<file path="config.mk">
export PLATFORM = ihp-sg13g2
export DESIGN_NAME = stripe_scheduler
export DESIGN_NICKNAME = d
export VERILOG_FILES = /design/src/rtl/stripe_scheduler.sv
export SDC_FILE = /design/constraint.sdc
export NUM_CORES = 1
export LEC_CHECK = 0
export BUFFER_PORTS_ARGS = -buffer_cell sg13g2_buf_2
export CAP_MARGIN = 20
export CORE_MARGIN = 18
export CORE_UTILIZATION = 63
export CTS_CLUSTER_SIZE = 4
export DETAILED_ROUTE_END_ITERATION = 10
export GPL_ROUTABILITY_DRIVEN = 0
export PLACE_DENSITY = 0.88
export REMOVE_ABC_BUFFERS = 1
export SYNTH_ARGS = -nofsm -noshare
export SYNTH_HDL_FRONTEND = slang
export SYNTH_SLANG_ARGS = --single-unit
</file>
<file path="constraint.sdc">
create_clock -name CLK -period 3.7 [get_ports CLK]
set_input_delay 0.74 -clock CLK [delete_from_list [all_inputs] [get_ports CLK]]
set_output_delay 0.74 -clock CLK [all_outputs]
set_load 0.01 [all_outputs]
</file>
<file path="src/rtl/stripe_scheduler.sv">
// Stripes a symbol stream into 4-lane rows and periodically inserts COM/SKP
// ordered-set rows between packets.
module stripe_scheduler #(
    parameter int unsigned SKP_INTERVAL = 16
) (
    input  logic       CLK,
    input  logic       RESET_L,
    input  logic [7:0] D,
    input  logic       DK,
    input  logic       IN_VALID,
    output logic       IN_READY,
    output logic [7:0] LANE0,
    output logic [7:0] LANE1,
    output logic [7:0] LANE2,
    output logic [7:0] LANE3,
    output logic       DK_0,
    output logic       DK_1,
    output logic       DK_2,
    output logic       DK_3,
    output logic       OUT_VALID,
    output logic       ERR
);
    localparam logic [7:0] K_STP   = 8'hFB;
    localparam logic [7:0] K_SDP   = 8'h5C;
    localparam logic [7:0] K_END   = 8'hFD;
    localparam logic [7:0] K_EDB   = 8'hFE;
    localparam logic [7:0] K_COM   = 8'hBC;
    localparam logic [7:0] K_SKP   = 8'h1C;
    localparam logic [7:0] K_IDL   = 8'h7C;
    localparam logic [7:0] SKP_MAX = 8'(SKP_INTERVAL);

    typedef enum logic [1:0] {S_IDLE, S_PKT, S_SKP_COM, S_SKP_SKP} state_e;

    state_e     state_q, state_d;
    logic [1:0] lane_q, lane_d;
    logic [7:0] row_cnt_q, row_cnt_d;
    logic       skp_pend_q, skp_pend_d;
    logic [7:0] hold_q [4];
    logic [7:0] hold_d [4];
    logic [3:0] hold_k_q, hold_k_d;
    logic [7:0] row_q [4];
    logic [7:0] row_d [4];
    logic [3:0] row_k_q, row_k_d;
    logic       out_valid_q, out_valid_d;
    logic       err_q, err_d;
    logic       accept, is_start, is_end, data_row;

    assign IN_READY = (state_q == S_PKT) || ((state_q == S_IDLE) && !skp_pend_q);
    assign accept   = IN_VALID && IN_READY;
    assign is_start = DK && ((D == K_STP) || (D == K_SDP));
    assign is_end   = DK && ((D == K_END) || (D == K_EDB));

    always_comb begin
        state_d     = state_q;
        lane_d      = lane_q;
        row_cnt_d   = row_cnt_q;
        skp_pend_d  = skp_pend_q;
        hold_d      = hold_q;
        hold_k_d    = hold_k_q;
        row_d       = row_q;
        row_k_d     = row_k_q;
        out_valid_d = 1'b0;
        err_d       = 1'b0;
        data_row    = 1'b0;

        case (state_q)
            S_IDLE: begin
                if (skp_pend_q) begin
                    state_d = S_SKP_COM;
                end else if (accept) begin
                    if (is_start) begin
                        hold_d[0]   = D;
                        hold_k_d[0] = DK;
                        lane_d      = 2'd1;
                        state_d     = S_PKT;
                    end else begin
                        err_d = 1'b1;
                    end
                end
            end
            S_PKT: begin
                if (accept) begin
                    if (is_start) begin
                        // Restart: flush any partial row padded with IDL, new start goes to lane 0.
                        err_d = 1'b1;
                        if (lane_q != 2'd0) begin
                            for (int unsigned i = 0; i < 4; i++) begin
                                row_d[i]   = (2'(i) < lane_q) ? hold_q[i] : K_IDL;
                                row_k_d[i] = (2'(i) < lane_q) ? hold_k_q[i] : 1'b1;
                            end
                            out_valid_d = 1'b1;
                            data_row    = 1'b1;
                        end
                        hold_d[0]   = D;
                        hold_k_d[0] = DK;
                        lane_d      = 2'd1;
                    end else if (is_end || (lane_q == 2'd3)) begin
                        for (int unsigned i = 0; i < 4; i++) begin
                            if (2'(i) < lane_q) begin
                                row_d[i]   = hold_q[i];
                                row_k_d[i] = hold_k_q[i];
                            end else if (2'(i) == lane_q) begin
                                row_d[i]   = D;
                                row_k_d[i] = DK;
                            end else begin
                                row_d[i]   = K_IDL;
                                row_k_d[i] = 1'b1;
                            end
                        end
                        out_valid_d = 1'b1;
                        data_row    = 1'b1;
                        lane_d      = 2'd0;
                        if (is_end) begin
                            state_d = S_IDLE;
                        end
                    end else begin
                        hold_d[lane_q]   = D;
                        hold_k_d[lane_q] = DK;
                        lane_d           = lane_q + 2'd1;
                    end
                end
            end
            S_SKP_COM: begin
                row_d       = '{K_COM, K_COM, K_COM, K_COM};
                row_k_d     = '1;
                out_valid_d = 1'b1;
                state_d     = S_SKP_SKP;
            end
            default: begin
                row_d       = '{K_SKP, K_SKP, K_SKP, K_SKP};
                row_k_d     = '1;
                out_valid_d = 1'b1;
                row_cnt_d   = '0;
                skp_pend_d  = 1'b0;
                state_d     = S_IDLE;
            end
        endcase

        if (data_row) begin
            row_cnt_d = (row_cnt_q >= SKP_MAX) ? row_cnt_q : row_cnt_q + 8'd1;
            if (row_cnt_d == SKP_MAX) begin
                skp_pend_d = 1'b1;
            end
        end

        // Going straight to SKP_COM lets the COM row follow the final data row back-to-back.
        if ((state_d == S_IDLE) && skp_pend_d) begin
            state_d = S_SKP_COM;
        end
    end

    always_ff @(posedge CLK or negedge RESET_L) begin
        if (!RESET_L) begin
            state_q     <= S_IDLE;
            lane_q      <= '0;
            row_cnt_q   <= '0;
            skp_pend_q  <= 1'b0;
            hold_q      <= '{default: '0};
            hold_k_q    <= '0;
            row_q       <= '{default: '0};
            row_k_q     <= '0;
            out_valid_q <= 1'b0;
            err_q       <= 1'b0;
        end else begin
            state_q     <= state_d;
            lane_q      <= lane_d;
            row_cnt_q   <= row_cnt_d;
            skp_pend_q  <= skp_pend_d;
            hold_q      <= hold_d;
            hold_k_q    <= hold_k_d;
            row_q       <= row_d;
            row_k_q     <= row_k_d;
            out_valid_q <= out_valid_d;
            err_q       <= err_d;
        end
    end

    assign LANE0     = row_q[0];
    assign LANE1     = row_q[1];
    assign LANE2     = row_q[2];
    assign LANE3     = row_q[3];
    assign DK_0      = row_k_q[0];
    assign DK_1      = row_k_q[1];
    assign DK_2      = row_k_q[2];
    assign DK_3      = row_k_q[3];
    assign OUT_VALID = out_valid_q;
    assign ERR       = err_q;

endmodule
</file>
### Yosys cells after proc, flatten, opt, wreduce, memory -nomap -nowiden

Index checks and enable logic that the tools add are counted.

| operators by class | value |
|---|---|
| add/sub/neg operators | 2 |
| $lt $le $gt $ge | 8 |
| eq/ne operators | 19 |
| multiplexer cells | 85 |
| bitwise operators | 4 |
| reduce and logical (&&, ||, !) cells | 22 |

Operators by type and width:

| cell | count |
|---|---|
| $mux W32 | 6 |
| $mux W8 | 18 |
| $pmux W32 S3 | 1 |
| $bwmux W32 | 1 |
| $mux W1 | 30 |
| $mux W2 | 14 |
| $eq A8 B8 Y1 const B | 3 |
| $mux W24 | 1 |
| $demux W8 S2 | 1 |
| $mux W4 | 4 |
| $pmux W8 S2 | 1 |
| $add A8 B1 Y8 const B | 1 |
| $eq A8 B5 Y1 const B | 1 |
| $eq A8 B7 Y1 const B | 1 |
| $ge A8 B5 Y1 const B | 1 |
| $ne A2 B2 Y1 const B | 4 |
| $pmux W4 S2 | 1 |
| $reduce_and A4 Y1 | 2 |
| $logic_and A1 B1 Y1 | 7 |
| $logic_not A2 Y1 | 3 |
| $ne A3 B2 Y1 const B | 2 |
| $pmux W1 S2 | 3 |
| $pmux W2 S3 | 1 |
| $reduce_and A6 Y1 | 1 |
| 23 further kinds | 32 |

| storage, ports and cells | value |
|---|---|
| register bits | 87 |
| input bits | 12 |
| output and inout port bits | 39 |
| word-level logic and storage cells | 157 |

### Logic depth before layout (Yosys ltp)

Gate-level depths: netlist (run 1).

| depth | value |
|---|---|
| word-level depth | 11 |
| depth in mapped cells | 10 |
| depth with buffers taken out | 6 |

### Worst setup path before layout (run 1)

No wires, ideal clock.

| timing path | value |
|---|---|
| path kind | input to register |
| start | in D[6] |
| end | reg row_k_q[0] |
| library setup time | 0.119 ns |
| data arrival time | 1.763 ns |
| required time | 3.581 ns |
| setup slack | 1.818 ns |
| stages | 9 |
| buffers on the path | 3 |
| path through | buf_8 -> and4_1 -> buf_4 -> nand4_1 -> a22oi_1 -> or2_2 -> buf_2 -> mux2_1 -> or2_1 |

| on the way | value |
|---|---|
| longest elaborated chain between the ends | 6 |
| elaborated cells on any way between the ends | 15 |

Ends and longest elaborated chain:

| element | line | RTL |
|---|---|---|
| from (decl) | 8 | `input logic [7:0] D,` |
| $eq A8 B8 Y1 (tied with other cells) | 50 | `assign is_start = DK && ((D == K_STP) \|\| (D == K_SDP));` |
| $logic_or A1 B1 Y1, on equally long branches | 50, 51 |  |
| $logic_and A1 B1 Y1, on equally long branches | 50, 51 |  |
| $mux W4 or $logic_or A1 B1 Y1 (tied branches) | 83, 97 |  |
| $mux W4 or $ne A3 B2 Y1 (tied branches) | n/a |  |
| $pmux W4 S2 or $reduce_and A4 Y1 (tied branches) | n/a |  |
| to (signal assigned) | 172 | `row_k_q <= row_k_d;` |
| to (decl) | 43 | `logic [3:0] row_k_q, row_k_d;` |

Parallel ways exist; a longest one is shown, timed or not. The select of a mux whose other input is x is not followed.
A chain may end at the register's enable or synchronous reset.

### Worst setup path in the final report (run 1)

| timing path | value |
|---|---|
| start | in D[7] |
| end | reg row_q (netlist bit LANE0[4]) |

| on the way | value |
|---|---|
| longest elaborated chain between the ends | 6 |
| elaborated cells on any way between the ends | 15 |

Ends and longest elaborated chain:

| element | line | RTL |
|---|---|---|
| $eq A8 B8 Y1 (tied with other cells) | 50 |  |
| $logic_or A1 B1 Y1, on equally long branches | 50, 51 |  |
| $logic_and A1 B1 Y1, on equally long branches | 50, 51 |  |
| $mux W32 or $logic_or A1 B1 Y1 (tied branches) | 83, 97 |  |
| $mux W32 or $ne A3 B2 Y1 (tied branches) | n/a |  |
| $pmux W32 S3 or $reduce_and A4 Y1 (tied branches) | n/a |  |
| to (signal assigned) | 171 | `row_q <= row_d;` |
| to (decl) | 41 | `logic [7:0] row_q [4];` |

Parallel ways exist; a longest one is shown, timed or not. The select of a mux whose other input is x is not followed.

==> flow_metrics.tcl, run 1 <==
set metrics [dict create \
    outcome "finished with violations" \
    violations "fanout limit" \
    numCtsBuffers 17 \
    dp_slack_ps 1220 \
    grt.overflow.total 0 \
    fin_skew_ps 4.74 \
    core-area_sq_mm 0.0114 \
    synthTopCellsByArea "dfrbpq_1, mux2_1, o21ai_1" \
    synthMuxAreaShare 0.0887 \
    setup_ws_ps 1480 \
    endpoint_kind "flop" \
    irDropWorstVdd_v 0.00382 \
    start_util 0.649 \
    clock_latency_ps 330 \
    finalHoldViolations 0 \
    cp.required_ps 3900 \
    post-route-period-util 0.599 \
    htreeDepth 4 \
    antenna_cells 0 \
    timing.slew.headroom 0.756 \
    holdWs_ps 279 \
    nets 516 \
    critical_path_class "in -> reg" \
    synth_xor_xnor_area_share 0.00587 \
    portBuffers 50 \
    dp.cells 485 \
    p_switching_uw 748 \
    viasPerCell 6.74 \
    fin_cells 504 \
    utilization 0.719 \
    grt_max_degree 17 \
    hpwl_mm 10.9 \
    worst_slew_pin_slew_ps 613 \
    cts_sinks 78 \
    arrival_ps 2420 \
    netlist_area_sq_mm 0.00742 \
    postCtsSetupBuffers 0 \
    maxCapViolations 0 \
    grt_pass1_wl_mm 22.8 \
    finalCriticalPeriod_ps 2220 \
    cell_internal_pwr_mw 2.31 \
    placed_area_sq_mm 0.00781 \
    vias 3395 \
    syn_avg_cell_area_sq_um 17.8 \
    yosysWarnings 1 \
    synth_comb_area_leader "simple AND/OR/NAND/NOR gates" \
    ctsResizeCount 0 \
    drt_iter0_drc 257 \
    layout_commonest_cell "dfrbpq_1" \
    fin_area_sq_mm 0.00821 \
    yosys.area.top_type "dfrbpq_1" \
    clockBufferDepth 2 \
    synth_cell_type_count 35 \
    die_height_um 145 \
    worst_hold_path_type "reg -> reg" \
    fmax_mhz 451 \
    powerDensity_mw_per_mm2 372 \
    ys_ff_latch 78 \
    drv_fanout 1 \
    synth_top_area_frac 0.515 \
    area_growth_pct 10.7 \
    power_mw 3.06 \
    cts_root_buf "buf_4" \
    die_w_um 145 \
    synth_compound_area_frac 0.123 \
    ant_nets 0 \
    ys_seq_area_frac 0.515 \
    sequentialPowerShare 0.564 \
    yosys_most_used_dff "dfrbpq_1" \
    design.portCount 51 \
    route.detailed.drc 0 \
    first_pass_iters 5 \
    synthSimpleGateAreaFrac 0.200 \
    antenna_found_initial 0 \
    tap_cells 0 \
    pwr-share-clk 0.179 \
    rows 28 \
    wl_mm 14.4 \
    grtUsageTotal 0.0952 \
    comb_power_share 0.257 \
    cts_tree "done" \
    syn_inst 418 \
    setup_viol 0 \
    cp-start-kind "input port" \
    grt_pass1_vias 3403 \
    cts.clk_slew.worst_paths_ps 30 \
    crit_fanout 8 \
    p_leak_nw 249 \
    drive_above_1_share 0.163 \
    mostFrequentLayoutCells "dfrbpq_1, buf_2, buf_1" \
    p_sw_frac 0.245 \
    finalSetupTns_ps 0 \
    drv_slew 0 \
    wl_per_cell_um 28.5 \
    dieArea_sq_mm 0.0209 \
    rsz0062_at_grt "no" \
    cts_hold_buf 0 \
]
-- critical path, stage by stage --
cell and delay [ps]:
buf_2 80, buf_1 150, or2_1 130, or3_2 110, a22oi_1 120, nor3_1 520
buf_1 240, buf_1 180, nor3_1 70, a21oi_1 80
-- state kept, by name, indices dropped and copies added (netlist names) --
name,count
hold_q,24
LANE0,8
LANE1,8
LANE2,8
LANE3,8
row_cnt_q,8
row_k_q,4
hold_k_q,3
lane_q,2
state_q,2
ERR,1
OUT_VALID,1
skp_pend_q,1
-- metal layers --
layer   vias up  track usage  wire (um)
Metal5        -            0         49
Metal3      158        0.143       6000
Metal4        7      0.00440        998
Metal2     1544        0.247       7320
Metal1     1686            -          -
-- cells in the mapped netlist (9+ instances only) --
master and n:
o21ai_1 40, a21o_1 9, nand3_1 9, nor2_1 18
buf_1 9, dfrbpq_1 78, mux2_1 33, nor3_1 18
a21oi_1 26, a22oi_1 13, inv_1 15, and2_1 12
nand2_1 36, nand2b_1 22
-- layout make-up --
type,instances,area [sq um]
sequential,78,3820
fill,543,3220
multi-input combinational,293,3100
timing repair buffer,98,802
clock buffer,17,392
inverter,16,88.9
clock inverter,2,10.9
-- cell families (layout without fill, tap and decap cells) --
family / Yosys count / after routing
compound gates: 92 / 92
xor+xnor: 3 / 3
mux: 36 / 36
buf+inv: 47 / 133
simple gates: 162 / 162
flops: 78 / 78
-- power groups by stage --
stage / clock network (mW) / registers (mW) / logic [mW]
detailed placement: 0 / 1.74 / 0.780
global route: 0.587 / 1.75 / 0.863
CTS: 0.553 / 1.73 / 0.791
floorplan: 0 / 1.76 / 0.435
global placement: 0 / 1.73 / 0.760
finish: 0.547 / 1.73 / 0.786
-- final timing paths --
path | startpoint | endpoint | slack [ps] | cells past startpoint
min | row_cnt_q[6] | row_cnt_q[6] | 280 | 1
max in group asynchronous | RESET_L | LANE3[3] | 2200 | 5
max reg2reg | lane_q[1] | LANE0[4] | 1910 | 8
min reg2reg | row_cnt_q[6] | row_cnt_q[6] | 280 | 1
min in group asynchronous | RESET_L | hold_q[15] | 620 | 1
max | D[7] | LANE0[4] | 1480 | 10
(Power assumes the default switching activity.)
==> run 2: changes to the inputs <==
--- a/config.mk
+++ b/config.mk
@@ -8,11 +8,11 @@
 export BUFFER_PORTS_ARGS = -buffer_cell sg13g2_buf_2
 export CAP_MARGIN = 20
 export CORE_MARGIN = 18
-export CORE_UTILIZATION = 63
+export CORE_UTILIZATION = 58
 export CTS_CLUSTER_SIZE = 4
 export DETAILED_ROUTE_END_ITERATION = 10
 export GPL_ROUTABILITY_DRIVEN = 0
-export PLACE_DENSITY = 0.88
+export PLACE_DENSITY = 0.82
 export REMOVE_ABC_BUFFERS = 1
 export SYNTH_ARGS = -nofsm -noshare
 export SYNTH_HDL_FRONTEND = slang
==> constraint.sdc (replaced) <==
create_clock -name CLK -period 2.2 [get_ports CLK]
set_input_delay 0.44 -clock CLK [delete_from_list [all_inputs] [get_ports CLK]]
set_output_delay 0.44 -clock CLK [all_outputs]
set_load 0.01 [all_outputs]
==> run 2 against run 1 <==
Against the previous run: the flow still finishes with violations (fanout limit); global-route usage down 0.35 points; combinational power rose by 67%; cell count grew 1.6%.
==> flow_metrics.tcl, run 2 (synthesis results as in run 1) <==
set metrics [dict create \
    outcome "finished with violations" \
    violations "fanout limit" \
    portBuffers 50 \
    p_switching_mw 1.24 \
    cts_hold_buf 0 \
    first_pass_iters 5 \
    finalHoldViolations 0 \
    clock_latency_ps 340 \
    dieArea_sq_mm 0.0222 \
    cell_internal_pwr_mw 3.89 \
    drv_fanout 1 \
    path_cells "buf_1 -> nand2_1 -> nor2_1 -> nand2_1 -> a21oi_1 -> buf_2 -> mux2_2" \
    drive_above_1_share 0.168 \
    rows 29 \
    slowest_stage "dfrbpq_1" \
    layout_commonest_cell "dfrbpq_1" \
    cpLargestDelayFamily "buffers and inverters" \
    maxCapViolations 0 \
    crit_fanout 8 \
    sequentialPowerShare 0.568 \
    postCtsSetupBuffers 0 \
    fin_cells 512 \
    drt_iter0_drc 219 \
    nets 524 \
    htreeDepth 4 \
    mostFrequentLayoutCells "dfrbpq_1, buf_2, buf_1" \
    die_w_um 149 \
    numCtsBuffers 17 \
    critical_path_class "reg -> reg" \
    grt.overflow.total 0 \
    post-route-period-util 0.766 \
    fin_skew_ps 4.00 \
    rr_endpoint "hold_q[22]" \
    cp-start-kind "flop" \
    route.detailed.drc 0 \
    endpoint_kind "flop" \
    rsz0062_at_grt "no" \
    wl_per_cell_um 28.3 \
    largest_register_ffs 24 \
    ant_nets 0 \
    p_sw_frac 0.242 \
    clockBufferDepth 2 \
    finalSetupTns_ps 0 \
    ff2ff_setup_slack_ps 510 \
    core-area_sq_mm 0.0124 \
    holdWs_ps 271 \
    antenna_cells 0 \
    die_height_um 149 \
    dp.cells 493 \
    irDropWorstVdd_v 0.00634 \
    top_register "hold_q" \
    grtUsageTotal 0.0917 \
    finalCriticalPeriod_ps 1690 \
    holdPathEnd "row_cnt_q[7]" \
    design.portCount 51 \
    area_growth_pct 11.5 \
    cts_root_buf "buf_4" \
    cts_tree "done" \
    arrival_ps 1900 \
    grt_pass1_vias 3420 \
    fillCellCount 572 \
    dp_slack_ps 292 \
    critical_path_buf_inv_count 2 \
    ctsResizeCount 0 \
    drv_slew 0 \
    cpPeakStageDelay_ps 310 \
    timing.slew.headroom 0.837 \
    cts.clk_slew.worst_paths_ps 30 \
    tap_cells 0 \
    setup_ws_ps 514 \
    cp.required_ps 2420 \
    wl_metal2_mm 7.60 \
    viasPerCell 6.73 \
    powerDensity_mw_per_mm2 620 \
    setup_viol 0 \
    wl_mm 14.5 \
    crit_top_cell "nand2_1" \
    worst_slew_pin_slew_ps 408 \
    comb_power_share 0.256 \
    worst_hold_path_type "reg -> reg" \
    pwr-share-clk 0.176 \
    routed-wl-metal3_mm 6.08 \
    r2r_cells 7 \
    grt_pass1_wl_mm 22.8 \
    p_leak_nw 311 \
    metal4_wirelength_um 768 \
    antenna_found_initial 0 \
    start_util 0.600 \
    rr_startpoint "lane_q[0]" \
    hold_depth 1 \
    grt_max_degree 17 \
    fmax_mhz 593 \
    hpwl_mm 11.1 \
    vias 3445 \
    worstHoldStart "row_cnt_q[7]" \
    cts_sinks 78 \
]
-- run 2: metal layers --
metal	part of all wire	GRT usage
Metal4	0.053	0.00333
Metal3	0.42	0.139
Metal2	0.53	0.237
Metal5	0.0013	0
-- run 2: power by group through the flow --
stage	registers, mW	logic, mW	clock network [mW]
after floorplan	2.95	0.731	0
after global placement	2.91	1.27	0
after detailed placement	2.94	1.31	0
after CTS	2.92	1.32	0.920
after global routing	2.96	1.45	0.977
final	2.92	1.31	0.903
-- run 2: through the flow --
step                      power, mW  instance area [sq um]   util
final                          5.13                   8280  0.670
after global routing           5.39                   8280  0.670
after CTS                      5.16                   8280  0.670
after detailed placement       4.25                   7880  0.637
after global placement         4.18                   7880  0.637
after floorplan                3.69                   7010      -
-- run 2: layout make-up --
class	instances	area, sq um	share of cell area
Clock buffer	17	392	0.0473
Clock inverter	2	10.9	0.00131
Inverter	16	88.9	0.0107
Multi-Input combinational cell	293	3100	0.374
Sequential cell	78	3820	0.462
Timing Repair Buffer	106	867	0.105
-- run 2: worst reg2reg max path, delay by kind of cell, from the launching register on --
kind / cells / stage delay [ps]
flops: 1 / 310
buf+inv: 2 / 430
mux: 1 / 200
compound gates: 1 / 240
simple gates: 3 / 390
-- run 2: worst max path at each step --
stage,from,end,cells past startpoint
after CTS,lane_q[0],hold_q[22],7
final,lane_q[0],hold_q[22],7
after floorplan,D[4],LANE2[2],6
after global routing,state_q[0],LANE1[3],8
after detailed placement,D[0],row_k_q[1],9
after global placement,D[3],state_q[1],8
==> run 3: changes to the inputs <==
--- a/config.mk
+++ b/config.mk
@@ -8,11 +8,11 @@
 export BUFFER_PORTS_ARGS = -buffer_cell sg13g2_buf_2
 export CAP_MARGIN = 20
 export CORE_MARGIN = 18
-export CORE_UTILIZATION = 58
+export CORE_UTILIZATION = 53
 export CTS_CLUSTER_SIZE = 4
 export DETAILED_ROUTE_END_ITERATION = 10
 export GPL_ROUTABILITY_DRIVEN = 0
-export PLACE_DENSITY = 0.82
+export PLACE_DENSITY = 0.78
 export REMOVE_ABC_BUFFERS = 1
 export SYNTH_ARGS = -nofsm -noshare
 export SYNTH_HDL_FRONTEND = slang
==> constraint.sdc (replaced) <==
create_clock -name CLK -period 1.5 [get_ports CLK]
set_input_delay 0.3 -clock CLK [delete_from_list [all_inputs] [get_ports CLK]]
set_output_delay 0.3 -clock CLK [all_outputs]
set_load 0.01 [all_outputs]
==> run 3 against run 2 <==
Against the previous run: the flow still finishes with violations (fanout limit); cell count is 8.8% higher; via count grew 4.1%; count of clock-buffer cells in the layout stayed put; power up 49%; hold slack got worse by 69 ps; global-route usage is 0.44 points lower; combinational power rose by 53%; flip-flop and latch count unchanged; non-clock buffer count grew 45; critical endpoint is now IN_READY; largest cell class unchanged.
==> flow_metrics.tcl, run 3 (synthesis results as in run 1) <==
set metrics [dict create \
    outcome "finished with violations" \
    violations "fanout limit" \
    regArea_sq_mm 0.00382 \
    multiInputGateArea_sq_mm 0.00310 \
    critical_path_buf_inv_count 4 \
    rsz0062_at_grt "no" \
    cell_internal_pwr_mw 5.79 \
    fmax_mhz 719 \
    htreeDepth 4 \
    path_cells "buf_2 -> buf_1 -> inv_1 -> a21oi_1 -> buf_2" \
    antenna_cells 0 \
    r2r_cells 7 \
    utilization 0.628 \
    rr_endpoint "hold_q[16]" \
    hpwl_mm 11.6 \
    cts_tree "done" \
    powerDensity_mw_per_mm2 879 \
    first_pass_iters 4 \
    routed-wl-metal3_mm 6.24 \
    grt.overflow.total 0 \
    design.portCount 51 \
    drive_above_1_share 0.189 \
    p_sw_frac 0.242 \
    worst_hold_path_type "in -> async" \
    portBuffers 50 \
    finalHoldViolations 0 \
    critical_path_class "reg -> out" \
    die_height_um 154 \
    endpoint_kind "primary output" \
    grt_max_degree 17 \
    area_growth_pct 17.1 \
    cts_hold_buf 0 \
    tap_cells 0 \
    drt_iter0_drc 177 \
    antenna_found_initial 0 \
    setup_viol 0 \
    core-area_sq_mm 0.0138 \
    pwr-share-clk 0.176 \
    die_w_um 154 \
    worst_slew_pin_slew_ps 350 \
    p_leak_nw 378 \
    grtUsageTotal 0.0873 \
    clock_latency_ps 330 \
    cpLargestDelayFamily "buffers and inverters" \
    drv_fanout 1 \
    comb_power_share 0.262 \
    cts_root_buf "buf_4" \
    crit_fanout 8 \
    metal4_wirelength_um 824 \
    nets 569 \
    p_switching_mw 1.85 \
    grt_pass1_wl_mm 23.7 \
    fillCellCount 694 \
    cp-start-kind "flop" \
    drv_slew 0 \
    timing.slew.headroom 0.860 \
    maxCapViolations 0 \
    cpPeakStageDelay_ps 240 \
    post-route-period-util 0.927 \
    cts_sinks 78 \
    route.detailed.drc 0 \
    layout_commonest_cell "buf_1" \
    sequentialPowerShare 0.561 \
    wl_mm 14.8 \
    viasPerCell 6.44 \
    dieArea_sq_mm 0.0238 \
    arrival_ps 1090 \
    finalSetupTns_ps 0 \
    postCtsSetupBuffers 0 \
    vias 3586 \
    top_register "hold_q" \
    cp.required_ps 1200 \
    wl_per_cell_um 26.5 \
    wl_metal2_mm 7.66 \
    start_util 0.536 \
    slowest_stage "dfrbpq_2" \
    rows 31 \
    clockBufferDepth 2 \
    largest_register_ffs 24 \
    power_mw 7.64 \
    rr_startpoint "lane_q[1]" \
    irDropWorstVdd_v 0.00914 \
    numCtsBuffers 17 \
    ant_nets 0 \
    grt_pass1_vias 3620 \
    crit_top_cell "buf_2" \
    finalCriticalPeriod_ps 1390 \
    fin_skew_ps 5.49 \
    ff2ff_setup_slack_ps 180 \
    cts.clk_slew.worst_paths_ps 30 \
    ctsResizeCount 0 \
    routed.top_layer "Metal5" \
    mostFrequentLayoutCells "buf_1, dfrbpq_1, buf_2" \
]
-- run 3: area by class of cell --
cell class,instances,area share
clock buffers,17,0.0451
multi-input cells,293,0.357
flip-flops and latches,78,0.440
clock inverters,2,0.00125
inverters,16,0.0102
repair buffers,151,0.147
-- run 3: worst max-delay path by stage --
stage	slack, ps	depth (start not counted)	startpoint	to
2_1_floorplan	-730	6	D[4]	LANE2[2]
3_3_place_gp	-90	9	D[6]	LANE0[0]
3_5_place_dp	-100	9	D[6]	ERR
4_1_cts	10	5	state_q[0]	IN_READY
5_1_grt	10	5	state_q[0]	IN_READY
6_report	110	5	state_q[0]	IN_READY
-- run 3: worst register-to-register path: stages, from the launching register on --
cell and delay (ps):
dfrbpq_1 230, inv_1 120, nand2_1 160, nor2_1 140, nand2_1 80, a21oi_1 130, buf_4 170, mux2_1 170
-- run 3: power groups by stage --
stage | Sequential [mW] | Combinational (mW) | Clock [mW]
after floorplan | 4.33 | 1.07 | 0
after global placement | 4.29 | 1.96 | 0
after detailed placement | 4.31 | 2.01 | 0
after CTS | 4.29 | 2.03 | 1.37
after global routing | 4.35 | 2.21 | 1.45
final | 4.29 | 2.00 | 1.35
-- run 3: per-layer routing --
metal   track usage  vias up
Metal5            0        -
Metal4            0        4
Metal3        0.129      142
Metal2        0.233     1648
Metal1            -     1792
-- run 3: metrics by stage --
stage	cell area [sq um]	setup slack, ps	hold WS [ps]	std cells
finish	8690	110	202	557
global route	8690	11.2	177	557
CTS	8690	11.8	187	557
detailed placement	8290	-101	268	538
global placement	8290	-88.5	264	538
floorplan	7010	-726	254	387
